File: config.mk
export PLATFORM = ihp-sg13g2
export DESIGN_NAME = memory_arbiter_flat
export DESIGN_NICKNAME = d
export VERILOG_FILES = /design/src/rtl/memory_arbiter_if.sv /design/src/rtl/memory_arbiter.sv /design/src/flat_wrapper.sv
export SDC_FILE = /design/constraint.sdc
export NUM_CORES = 1
export LEC_CHECK = 0
export ABC_CLOCK_PERIOD_IN_PS = 1390
export BUFFER_PORTS_ARGS = -buffer_cell sg13g2_buf_4
export CELL_PAD_IN_SITES_DETAIL_PLACEMENT = 1
export CELL_PAD_IN_SITES_GLOBAL_PLACEMENT = 1
export CORE_MARGIN = 25
export CORE_UTILIZATION = 18
export DETAILED_ROUTE_END_ITERATION = 16
export PLACE_DENSITY_LB_ADDON = 0.1
export SYNTH_ARGS = -nofsm -noshare
export SYNTH_HDL_FRONTEND = slang
export SYNTH_SLANG_ARGS = --single-unit
File: constraint.sdc
create_clock -name CLK -period 1.39 [get_ports CLK]
set_clock_uncertainty 0.2 [all_clocks]
set_input_delay 0.278 -clock CLK [delete_from_list [all_inputs] [get_ports CLK]]
set_output_delay 0.278 -clock CLK [all_outputs]
set_load 0.05 [all_outputs]
File: src/rtl/memory_arbiter_if.sv
// Cache-pair and RAM bus seen by memory_arbiter. The slave modport is the arbiter,
// the master modport is whatever drives the caches and models the RAM.
interface memory_arbiter_if;
    logic        iREN;
    logic [31:0] iaddr;
    logic        dREN;
    logic        dWEN;
    logic [31:0] daddr;
    logic [31:0] dstore;
    logic        iwait;
    logic        dwait;
    logic [31:0] iload;
    logic [31:0] dload;
    logic        ramREN;
    logic        ramWEN;
    logic [31:0] ramaddr;
    logic [31:0] ramstore;
    logic [31:0] ramload;
    logic [1:0]  ramstate;

    // Handshake: a cache holds its REN/WEN, addr and store stable until its wait
    // goes low; wait low marks the single completion cycle, load valid in it.
    modport slave (
        input  iREN, iaddr, dREN, dWEN, daddr, dstore, ramload, ramstate,
        output iwait, dwait, iload, dload, ramREN, ramWEN, ramaddr, ramstore
    );

    modport master (
        output iREN, iaddr, dREN, dWEN, daddr, dstore, ramload, ramstate,
        input  iwait, dwait, iload, dload, ramREN, ramWEN, ramaddr, ramstore
    );
endinterface

File: src/rtl/memory_arbiter.sv
// Serialises icache reads and dcache reads/writes onto a single-port RAM, with a
// starvation guard so a dcache burst cannot lock the icache out indefinitely.
module memory_arbiter #(
    parameter int STARVE_LIMIT = 4
) (
    input  logic              CLK,
    input  logic              nRST,
    memory_arbiter_if.slave   bus,
    output logic [7:0]        err_count,
    output logic [1:0]        state
);
    // state encoding is visible on the state port: 0 ARB, 1 DSERV, 2 ISERV
    localparam logic [1:0] ARB   = 2'd0;
    localparam logic [1:0] DSERV = 2'd1;
    localparam logic [1:0] ISERV = 2'd2;

    localparam logic [1:0] RAM_ACCESS = 2'b10;
    localparam logic [1:0] RAM_ERROR  = 2'b11;

    localparam int SW = ($clog2(STARVE_LIMIT + 1) > 3) ? $clog2(STARVE_LIMIT + 1) : 3;

    logic [1:0]    next_state;
    logic [SW-1:0] dstreak;
    logic          dreq;
    logic          ram_access;
    logic          streak_full;

    assign dreq        = bus.dREN | bus.dWEN;
    assign ram_access  = (bus.ramstate == RAM_ACCESS);
    assign streak_full = (dstreak == SW'(STARVE_LIMIT));

    always_comb begin
        next_state = state;
        case (state)
            ARB: begin
                if (dreq && !(bus.iREN && streak_full))
                    next_state = DSERV;
                else if (bus.iREN)
                    next_state = ISERV;
            end
            DSERV:   if (!dreq || ram_access) next_state = ARB;
            ISERV:   if (!bus.iREN || ram_access) next_state = ARB;
            default: next_state = ARB;
        endcase
    end

    always_ff @(posedge CLK or negedge nRST) begin
        if (!nRST) begin
            state     <= ARB;
            dstreak   <= '0;
            err_count <= '0;
        end else begin
            state <= next_state;
            if (state == ARB) begin
                if (!bus.iREN || next_state == ISERV)
                    dstreak <= '0;
                else if (next_state == DSERV && !streak_full)
                    dstreak <= dstreak + 1'b1;
            end
            if (state != ARB && bus.ramstate == RAM_ERROR && err_count != 8'hFF)
                err_count <= err_count + 8'd1;
        end
    end

    // RAM side is purely combinational from state so async reset drops strobes at once
    always_comb begin
        bus.ramREN   = 1'b0;
        bus.ramWEN   = 1'b0;
        bus.ramaddr  = '0;
        bus.ramstore = '0;
        case (state)
            DSERV: begin
                bus.ramaddr  = bus.daddr;
                bus.ramWEN   = bus.dWEN;
                bus.ramREN   = bus.dREN & ~bus.dWEN;
                bus.ramstore = bus.dWEN ? bus.dstore : 32'd0;
            end
            ISERV: begin
                bus.ramaddr = bus.iaddr;
                bus.ramREN  = 1'b1;
            end
            default: ;
        endcase
    end

    assign bus.dwait = !(state == DSERV && dreq && ram_access);
    assign bus.iwait = !(state == ISERV && bus.iREN && ram_access);
    assign bus.iload = bus.ramload;
    assign bus.dload = bus.ramload;
endmodule

File: src/flat_wrapper.sv
// flat-port wrapper written by rule: the top's interface ports become plain ports
module memory_arbiter_flat 
#(
    parameter int STARVE_LIMIT = 4
)
  (CLK, nRST, err_count, state, bus_iREN, bus_iaddr, bus_dREN, bus_dWEN, bus_daddr, bus_dstore, bus_ramload, bus_ramstate, bus_iwait, bus_dwait, bus_iload, bus_dload, bus_ramREN, bus_ramWEN, bus_ramaddr, bus_ramstore);
  memory_arbiter_if bus_i ();
  input  logic CLK;
  input  logic nRST;
  output logic [7:0] err_count;
  output logic [1:0] state;
  input wire logic [$bits(bus_i.iREN)-1:0] bus_iREN;
  input wire logic [$bits(bus_i.iaddr)-1:0] bus_iaddr;
  input wire logic [$bits(bus_i.dREN)-1:0] bus_dREN;
  input wire logic [$bits(bus_i.dWEN)-1:0] bus_dWEN;
  input wire logic [$bits(bus_i.daddr)-1:0] bus_daddr;
  input wire logic [$bits(bus_i.dstore)-1:0] bus_dstore;
  input wire logic [$bits(bus_i.ramload)-1:0] bus_ramload;
  input wire logic [$bits(bus_i.ramstate)-1:0] bus_ramstate;
  output wire logic [$bits(bus_i.iwait)-1:0] bus_iwait;
  output wire logic [$bits(bus_i.dwait)-1:0] bus_dwait;
  output wire logic [$bits(bus_i.iload)-1:0] bus_iload;
  output wire logic [$bits(bus_i.dload)-1:0] bus_dload;
  output wire logic [$bits(bus_i.ramREN)-1:0] bus_ramREN;
  output wire logic [$bits(bus_i.ramWEN)-1:0] bus_ramWEN;
  output wire logic [$bits(bus_i.ramaddr)-1:0] bus_ramaddr;
  output wire logic [$bits(bus_i.ramstore)-1:0] bus_ramstore;
  assign bus_i.iREN = bus_iREN;
  assign bus_i.iaddr = bus_iaddr;
  assign bus_i.dREN = bus_dREN;
  assign bus_i.dWEN = bus_dWEN;
  assign bus_i.daddr = bus_daddr;
  assign bus_i.dstore = bus_dstore;
  assign bus_i.ramload = bus_ramload;
  assign bus_i.ramstate = bus_ramstate;
  assign bus_iwait = bus_i.iwait;
  assign bus_dwait = bus_i.dwait;
  assign bus_iload = bus_i.iload;
  assign bus_dload = bus_i.dload;
  assign bus_ramREN = bus_i.ramREN;
  assign bus_ramWEN = bus_i.ramWEN;
  assign bus_ramaddr = bus_i.ramaddr;
  assign bus_ramstore = bus_i.ramstore;
  memory_arbiter #(.STARVE_LIMIT(STARVE_LIMIT)) u_core (.CLK(CLK), .nRST(nRST), .bus(bus_i), .err_count(err_count), .state(state));
endmodule
# --- Yosys cells after proc, flatten, opt, wreduce, memory -nomap -nowiden ---
# Index checks and enable logic that the tools add are counted.
op_classes:
  n_addsub: 2
  eq_ne: 8
  muxes: 12
  bitwise: 3
  n_reduce_logical: 22
ops:
  columns: ["cell", "count"]
  rows:
  - ["$mux W32", 2]
  - ["$pmux W32 S2", 1]
  - ["$logic_and A1 B1 Y1", 9]
  - ["$add A8 B1 Y8 const B", 1]
  - ["$eq A2 B2 Y1 const B", 4]
  - ["$mux W2", 4]
  - ["$ne A8 B8 Y1 const B", 1]
  - ["$logic_not A1 Y1", 6]
  - ["$mux W3", 2]
  - ["$pmux W2 S3", 1]
  - ["$eq A2 B1 Y1 const B", 2]
  - ["$reduce_bool A2 Y1", 2]
  - ["$add A3 B1 Y3 const B", 1]
  - ["$eq A3 B3 Y1 const B", 1]
  - ["$logic_or A1 B1 Y1", 3]
  - ["$logic_not A2 Y1", 1]
  - ["$pmux W1 S2", 1]
  - ["$reduce_and A2 Y1", 1]
  - ["$and A1 B1 Y1", 1]
  - ["$mux W1", 1]
  - ["$not A1 Y1", 1]
  - ["$or A1 B1 Y1", 1]
totals:
  ff_bits: 13

# --- Longest topological paths before layout ---
# Gate-level depths: netlist of run 1.
depth:
  ltp_word: 10
  mapped_depth: 6

# --- Worst setup path before layout of run 1 ---
# Ideal clock, no wire load.
synth_path:
  path_type: "register -> output"
  start: "reg u_core.state[0]"
  end: "out bus_ramstore[22]"
  t_arrival_ps: 1241
  required_time_ps: 912
  slack_ps: -329
  stages_incl_launch_ff: 7
  n_path_buf: 2
  cell_sequence: "dfrbpq_1 inv_1 nor2_2 and2_1 buf_2 buf_2 and2_1"
synth_between:
  elab_chain_cells: 2
synth_lines:
  columns: ["element", "line_no", "rtl"]
  rows:
  - ["start: declaration", "memory_arbiter.sv:10", "output logic [1:0] state"]
  - ["start signal: assignment", "memory_arbiter.sv:53", "state <= next_state;"]
  - ["$eq A2 B1 Y1", "memory_arbiter.sv:71", "case (state)"]
  - ["$mux W32", "memory_arbiter.sv:71", null]
  - ["end: declaration", "flat_wrapper.sv:27", "output wire logic [$bits(bus_i.ramstore)-1:0] bus_ramstore;"]
# No other way between the ends.

# --- Worst setup path in the final report of run 1 ---
layout_path:
  start: "reg u_core.state[0]"
  end: "out bus_ramstore[11]"
# Same word-level chain as after synthesis.

==> results.yml, run 1 <==
critical_path:
  cp.depth: 7
  cp.required_ns: 0.91
  crit_path_start_kind: "register"
  cp_slowest_cell: "dfrbpq_2"
  crit_buf_inv: 4
  worstSetupPathType: "register to primary output"
  reg2reg_depth: 5
  critical_path.top_delay_family: "simple AND/OR/NAND/NOR gates"
  path_max_fanout: 7
  end_kind: "primary output"
  worstPathArrival_ns: 0.99
  critPathMaxStageDelay_ns: 0.20
  crit_chain: "inv_4, nor2_2, and2_2, buf_8, buf_1, and2_2, buf_8"
yosys:
  yosys_warnings: 1
  synthTopCellsByArea: "dfrbpq_1, buf_1, a22oi_1"
  yosysTopAreaCell: "dfrbpq_1"
  avgSynthCellArea_um2: 10.6
  synth_top_cell_area_share_pct: 24.1
  syn_nets: 384
  synthFlopType: "dfrbpq_1"
  ys_seq_area_share_pct: 24.1
  syn-instance-count: 249
  synth_cell_types: 24
  synth_area_um2: 2650
  yosys_register_bits: 13
global_route:
  antenna_found_initial: 0
  grt_pass1_wl_um: 18800
  grt_usage_pct: 6.12
  grt_pass1_vias: 2101
  grt_max_degree: 9
  grt_remaining_overflow: 0
drt:
  metal2_length_um: 7910
  ant_nets: 0
  viasPerCell: 4.90
  routedWlPerCell_um: 35.4
  drc: 0
  metal4_length_um: 137
  first_pass_iters: 4
  metal3_length_um: 6050
  drt_iter0_markers: 71
  wl_um: 14100
  dr_total_vias: 1951
status:
  status: "finished with violations"
  violations: "setup timing"
floorplanning:
  die_x_um: 171
  core.rowCount: 31
  ios: 277
  die_y_um: 171
  coreArea_um2: 14100
  die-area_um2: 29300
  start_util_pct: 18.8
  taps: 0
timing:
  final.period_utilization_pct: 105
  hold_viol: 0
  tightest_slew_ns: 0.190
  hold_ws_ns: 0.0712
  max_freq_mhz: 683
  relSlewSlack_pct: 92.4
  fin_crit_ns: 1.46
  timing.final.setup_violations: 65
  drv_slew: 0
  rsz0062_at_grt: "yes"
  drv_fanout: 0
  worst_slack_ns: -0.0740
clock_tree:
  cts_buffer_depth: 2
  clock-root-buffer: "buf_4"
  cts.sinks: 13
  clkSlewWorstSetupHoldPaths_ns: 0.05
  cts_tree: "built"
  clk_latency_ns: 0.17
  cts-htree-levels: 1
  cts_hold_buf: 0
  cts_made_buffers: 3
flow_run:
  drv_cap: 0
power:
  comb_power_share_pct: 78.7
  intPower_w: 0.00235
  p_clk_share_pct: 3.8
  p_switching_w: 0.00189
  power_w: 0.00424
  power.density_nw_per_um2: 713
  peakVddDrop_v: 0.0116
  leakagePower_nw: 558
  p_seq_share_pct: 17.5
  swShare_pct: 44.5
cells_and_area:
  nets: 534
  drive_gt1_share_pct: 68.3
  final_common_cell: "buf_4"
  final_cell_mix: "buf_4, buf_8, a22oi_1"
  syn_to_final_growth_pct: 125
  final_util_pct: 42.2
  fill_cells: 1000
  num_antenna_cells: 0
place:
  post-dp-hpwl_um: 12600
  globalplace.congestion: 0.599
  portBuffers: 180
hold_path:
  hp-class: "input port to register"
  hold-path-cell-count: 2
[metrics by stage]
| stage | cell area (µm²) | TNS [ns] | instances | worst slack [ns] |
|---|---|---|---|---|
| floorplan | 2860 | -0.0268 | 249 | -0.00697 |
| detailed placement | 5090 | -0.419 | 384 | -0.0387 |
| global route | 5950 | -7.32 | 398 | -0.149 |
| global placement | 5090 | -0.217 | 384 | -0.0137 |
| finish | 5950 | -2.67 | 398 | -0.0740 |
| CTS | 5820 | -2.95 | 390 | -0.0873 |
[synthesized netlist by cell type (2+ instances only)]
master and instances:
nor3_1 2, nor2b_1 7, buf_2 4, mux2_1 2, and2_1 38, and3_1 3
and4_1 2, a21o_1 3, nand2_1 5, o21ai_1 5, inv_1 33, a21oi_1 10
a22oi_1 33, dfrbpq_1 13, buf_1 71, nand2b_1 5, nor2_1 6
[repair_timing]
action / CTS / global route
pin swaps: 5 / 12
setup buffers: 2 / 8
endpoints found under the setup margin: 67 / 68
gates resized for setup: 87 / 8
[registers in the layout, summed over array words and instances (netlist names)]
register / count
u_core.dstreak: 3
u_core.state: 2
u_core.err_count: 8
[cell families after synthesis]
kind of cell	Yosys count	synth area share, %
buffers and inverters	109	28.5
multiplexers	2	1.37
AO/OA/AOI/OAI	51	20.1
AND/OR/NAND/NOR	74	26.0
flip-flops	13	24.1
[area by class of cell]
class / count / area [µm²] / area share [%]
timing repair buffer: 221 / 3710 / 62.3
multi-input combinational: 127 / 1320 / 22.1
sequential: 13 / 640 / 10.8
inverter: 33 / 238 / 3.99
clock buffer: 3 / 43.5 / 0.731
clock inverter: 1 / 5.44 / 0.0914
[routing by layer]
metal   part of all wire [%]  GRT usage [%]
Metal3                    43           9.27
Metal4                  0.97          0.326
Metal2                    56           15.6
Metal5                     0              0
[power groups by stage]
stage	clock network, W	logic [W]	registers (W)
global route	0.000183	0.00350	0.000758
finish	0.000160	0.00334	0.000744
CTS	0.000168	0.00326	0.000745
floorplan	0	0.00170	0.000896
global placement	0	0.00266	0.000754
detailed placement	0	0.00268	0.000752
[final timing paths]
| path | from | to | slack [ns] |
|---|---|---|---|
| setup / recovery | u_core.state[0]$_DFF_PN0_ | bus_ramstore[11] | -0.07 |
| max in group asynchronous | nRST | u_core.err_count[1]$_DFFE_PN0P_ | 0.63 |
| hold / removal | bus_iREN | u_core.state[1]$_DFF_PN0_ | 0.07 |
| setup reg to reg | u_core.state[1]$_DFF_PN0_ | u_core.err_count[6]$_DFFE_PN0P_ | 0.07 |
| min in group asynchronous | nRST | u_core.err_count[3]$_DFFE_PN0P_ | 0.11 |
| hold reg to reg | u_core.err_count[0]$_DFFE_PN0P_ | u_core.err_count[0]$_DFFE_PN0P_ | 0.12 |
Power figures use the tool's default switching activity.
==> run 2: changes to the inputs <==
- RECOVER_POWER: not set -> 100
==> run 2 against run 1 <==
- the flow still finishes with violations (setup timing)
- highest routed layer unchanged
- critical path depth did not move
- sequential cell count unchanged
- via count rose by 0.36%
- setup slack worse by 0.00074 ns
- worst hold slack about the same
- register-to-register slack about the same
- total power shrank 1.5%
==> results.yml, run 2 (synthesis results as in run 1) <==
status:
  status: "finished with violations"
  violations: "setup timing"
floorplanning:
  coreArea_um2: 14100
  core.rowCount: 31
  start_util_pct: 18.8
  ios: 277
  die-area_um2: 29300
  taps: 0
  die_x_um: 171
  die_y_um: 171
drt:
  metal2_length_um: 7930
  routedWlPerCell_um: 35.4
  first_pass_iters: 3
  dr_total_vias: 1958
  metal3_length_um: 6060
  drc: 0
  viasPerCell: 4.92
  drt_iter0_markers: 46
  wl_um: 14100
  metal4_length_um: 112
  ant_nets: 0
timing:
  rsz0062_at_grt: "yes"
  drv_slew: 0
  fin_crit_ns: 1.46
  max_freq_mhz: 683
  relSlewSlack_pct: 90.9
  drv_fanout: 0
  worst_slack_ns: -0.0748
  hold_viol: 0
  tightest_slew_ns: 0.228
  timing.final.setup_violations: 65
  final.period_utilization_pct: 105
place:
  post-dp-hpwl_um: 12600
  portBuffers: 180
  globalplace.congestion: 0.599
  place_area_um2: 5090
cells_and_area:
  final_cell_mix: "buf_4, buf_8, a22oi_1"
  drive_gt1_share_pct: 65.6
  final_common_cell: "buf_4"
  nets: 534
  largest_reg_flops: 8
  top_register: "u_core.err_count"
  reg.largest.list: "u_core.err_count: 8 flops, u_core.dstreak: 3 flops, u_core.state: 2 flops"
  final_util_pct: 41.6
  design_area_um2: 5870
  syn_to_final_growth_pct: 122
  num_antenna_cells: 0
clock_tree:
  cts_buffer_depth: 2
  cts.sinks: 13
  cts_hold_buf: 0
  cts_made_buffers: 3
  cts_tree: "built"
  cts-htree-levels: 1
  clock-root-buffer: "buf_4"
  clkSlewWorstSetupHoldPaths_ns: 0.05
  clk_latency_ns: 0.17
power:
  power.density_nw_per_um2: 712
  power_w: 0.00418
  leakagePower_nw: 560
  peakVddDrop_v: 0.0116
critical_path:
  rrSetupSlack_ns: 0.08
  end_kind: "primary output"
  worstPathArrival_ns: 0.99
  worstSetupPathType: "register to primary output"
  crit_buf_inv: 4
  critPathMaxStageDelay_ns: 0.20
  cp.required_ns: 0.91
  crit_path_start_kind: "register"
  path_max_fanout: 7
  cp_slowest_cell: "dfrbpq_2"
  crit_chain: "inv_4, nor2_2, and2_2, buf_8, buf_1, and2_2, buf_8"
  critical_path.top_delay_family: "simple AND/OR/NAND/NOR gates"
global_route:
  grt_pass1_wl_um: 18800
  grt_usage_pct: 6.12
  grt_remaining_overflow: 0
  grt_max_degree: 9
  grt_pass1_vias: 2101
  antenna_found_initial: 0
flow_run:
  drv_cap: 0
hold_path:
  hp-class: "input port to register"
[run 2: cell count changes in the layout (fill, tap and decap cells not counted)]
cell   delta
buf_1    +11
buf_4    -11
[run 2: final cells by class]
type | instances | area [µm²]
multi-input cells | 127 | 1320
clock buffers | 3 | 43.5
fillers | 1007 | 8240
clock inverters | 1 | 5.44
flip-flops and latches | 13 | 640
inverters | 33 | 238
repair buffers | 221 | 3630
[run 2: stage by stage]
step	hold WS [ns]	worst slack [ns]	cells	TNS [ns]
after floorplan	0.0886	-0.00697	249	-0.0268
after global placement	0.106	-0.0137	384	-0.217
after global routing	0.0631	-0.149	398	-7.29
after detailed placement	0.104	-0.0387	384	-0.419
final	0.0716	-0.0748	398	-2.66
after CTS	0.0692	-0.0873	390	-2.95
[run 2: worst register-to-register path, stage delays in order (launching register included)]
cell	delay (ns)
dfrbpq_2	0.20
buf_1	0.15
or2_1	0.12
and4_2	0.19
and4_1	0.17
mux2_1	0.16
[run 2: power breakdown]
group	switching (W)	internal (W)
Combinational	0.00173	0.00155
Sequential	0.0000751	0.000666
Clock	0.0000779	0.0000818
Total	0.00189	0.00229
[run 2: routing by layer]
| layer | GRT usage (%) | part of all wire (%) | vias up |
|---|---|---|---|
| Metal1 | - | - | 1057 |
| Metal2 | 15.6 | 56 | 879 |
| Metal3 | 9.27 | 43 | 22 |
| Metal4 | 0.326 | 0.79 | 0 |
| Metal5 | 0 | 0 | - |
[run 2: worst paths after layout]
kind,start,end,depth (start not counted)
max,u_core.state[0]$_DFF_PN0_,bus_ramstore[11],7
min,bus_iREN,u_core.state[1]$_DFF_PN0_,2
max reg2reg,u_core.state[1]$_DFF_PN0_,u_core.err_count[6]$_DFFE_PN0P_,5
min reg2reg,u_core.err_count[0]$_DFFE_PN0P_,u_core.err_count[0]$_DFFE_PN0P_,2
max in group asynchronous,nRST,u_core.err_count[1]$_DFFE_PN0P_,2
min in group asynchronous,nRST,u_core.err_count[3]$_DFFE_PN0P_,1
[run 2: timing repair]
action,CTS,global route
setup endpoints to repair,67,68
setup buffers,2,8
gates cloned,0,0
pin swaps,5,12
resized for setup,87,8
==> run 3: changes to the inputs <==
- CORE_ASPECT_RATIO: not set -> 1.4
==> run 3 against run 2 <==
- the run still ends with setup timing unresolved
- sequential power about the same
- register-to-register slack better by 0.04 ns
- fmax up 2.5%
- critical endpoint is now bus_ramstore[30]
- largest power group unchanged
==> results.yml, run 3 (synthesis results as in run 1) <==
timing:
  final.period_utilization_pct: 103
  rsz0062_at_grt: "yes"
  drv_slew: 0
  max_freq_mhz: 700
  tightest_slew_ns: 0.232
  hold_viol: 0
  setup_tns_ns: -0.701
  worst_slack_ns: -0.0390
  fin_crit_ns: 1.43
  timing.final.setup_violations: 29
  drv_fanout: 0
  relSlewSlack_pct: 90.7
critical_path:
  worstSetupPathType: "register to primary output"
  worstPathArrival_ns: 0.95
  reg2reg_to: "u_core.err_count[6]$_DFFE_PN0P_"
  crit_path_start_kind: "register"
  cp.required_ns: 0.91
  r2r-start: "u_core.state[1]$_DFF_PN0_"
  reg2reg_depth: 5
  rrSetupSlack_ns: 0.12
  path_max_fanout: 8
  end_kind: "primary output"
  cp_slowest_cell: "dfrbpq_2"
  crit_chain: "inv_4, nor2_2, and2_2, buf_8, buf_16, buf_16, and2_2, buf_8"
  critPathMaxStageDelay_ns: 0.20
drt:
  drt_iter0_markers: 72
  dr_total_vias: 1931
  viasPerCell: 4.96
  routedWlPerCell_um: 35.0
  wl_um: 13600
  drc: 0
  first_pass_iters: 4
  ant_nets: 0
floorplanning:
  core.rowCount: 37
  die_y_um: 194
  ios: 277
  taps: 0
  coreArea_um2: 14200
  start_util_pct: 18.6
  die-area_um2: 29500
  die_x_um: 153
global_route:
  grt_usage_pct: 5.94
  grt_remaining_overflow: 0
  grt_pass1_wl_um: 18600
  antenna_found_initial: 0
  grt_max_degree: 9
  grt_pass1_vias: 2193
cells_and_area:
  design_area_um2: 5650
  final_cells: 389
  nets: 525
  largest_reg_flops: 8
  drive_gt1_share_pct: 65.3
  reg.largest.list: "u_core.err_count: 8 flops, u_core.dstreak: 3 flops, u_core.state: 2 flops"
  top_register: "u_core.err_count"
  final_common_cell: "buf_4"
  syn_to_final_growth_pct: 113
  final_cell_mix: "buf_4, buf_8, a22oi_1"
  num_antenna_cells: 0
  fill_cells: 1044
place:
  portBuffers: 180
  globalplace.congestion: 0.636
  post-dp-hpwl_um: 12200
  placedCellCount: 381
  place_area_um2: 5100
flow_run:
  drv_cap: 0
power:
  power.density_nw_per_um2: 706
  leakagePower_nw: 574
  peakVddDrop_v: 0.00843
  power_w: 0.00399
clock_tree:
  clkSlewWorstSetupHoldPaths_ns: 0.03
  clock-root-buffer: "buf_8"
  cts_tree: "built"
  cts-htree-levels: 1
  cts_buffer_depth: 2
  cts.sinks: 13
  cts_made_buffers: 3
  clk_latency_ns: 0.13
hold_path:
  hold-path-cell-count: 2
  hold_start: "u_core.dstreak[2]$_DFFE_PN0P_"
  hp-class: "register to register"
  hold_end: "u_core.dstreak[2]$_DFFE_PN0P_"
status:
  violations: "setup timing"
  status: "finished with violations"
## run 3: cell types whose count changed in the layout (fill, tap and decap cells not counted), sizes merged
| cell | change |
|---|---|
| buf | -9 |
## run 3: how the worst max path moves through the flow
stage	start	to	cells past startpoint
floorplan	u_core.state[0]$_DFF_PN0_	bus_dwait	4
global placement	bus_dWEN	bus_ramstore[3]	6
detailed placement	bus_dWEN	bus_ramstore[23]	7
CTS	u_core.state[0]$_DFF_PN0_	bus_ramstore[21]	8
global route	u_core.state[0]$_DFF_PN0_	bus_ramstore[21]	8
finish	u_core.state[0]$_DFF_PN0_	bus_ramstore[30]	8
## run 3: final cells by class
class                   instances  area [µm²]  area share [%]
inverters                      33         238            4.21
flip-flops and latches         13         640            11.3
clock buffers                   3        70.8            1.25
repair buffers                212        3380            59.9
multi-input cells             127        1310            23.2
clock inverters                 1        5.44          0.0963
## run 3: through the flow
| stage | hold slack, ns | setup WS [ns] | utilization (%) |
|---|---|---|---|
| 2_1_floorplan | 0.0886 | -0.00697 | - |
| 3_3_place_gp | 0.108 | 0.0194 | 35.8 |
| 3_5_place_dp | 0.112 | -0.155 | 35.8 |
| 4_1_cts | 0.121 | -0.0709 | 39.5 |
| 5_1_grt | 0.124 | -0.105 | 39.7 |
| 6_report | 0.121 | -0.0390 | 39.7 |
## run 3: worst max-delay path: cells and delay by family, from the launching register on
family	cells	cell delay [ns]
AND/OR/NAND/NOR	3	0.29
flip-flops	1	0.20
buffers and inverters	5	0.34
## run 3: timing repair
| action | in CTS | in global routing |
|---|---|---|
| setup endpoints to repair | 61 | 67 |
| setup buffers | 4 | 1 |
| cloned | 0 | 0 |
| hold buffers | 0 | 0 |
| pin swaps | 6 | 6 |
| gates resized for setup | 50 | 10 |
## run 3: metal layers
layer | routed length, µm | vias up | GRT usage (%)
Metal1 | - | 1036 | -
Metal2 | 7520 | 862 | 14.4
Metal3 | 5890 | 33 | 9.58
Metal4 | 190 | 0 | 0.454
Metal5 | 0 | - | 0
## run 3: report_power, final
| group | total [W] | internal [W] | switching (W) |
|---|---|---|---|
| combinational | 0.00299 | 0.00132 | 0.00167 |
| clock | 0.000252 | 0.000161 | 0.0000899 |
| sequential | 0.000743 | 0.000668 | 0.0000755 |
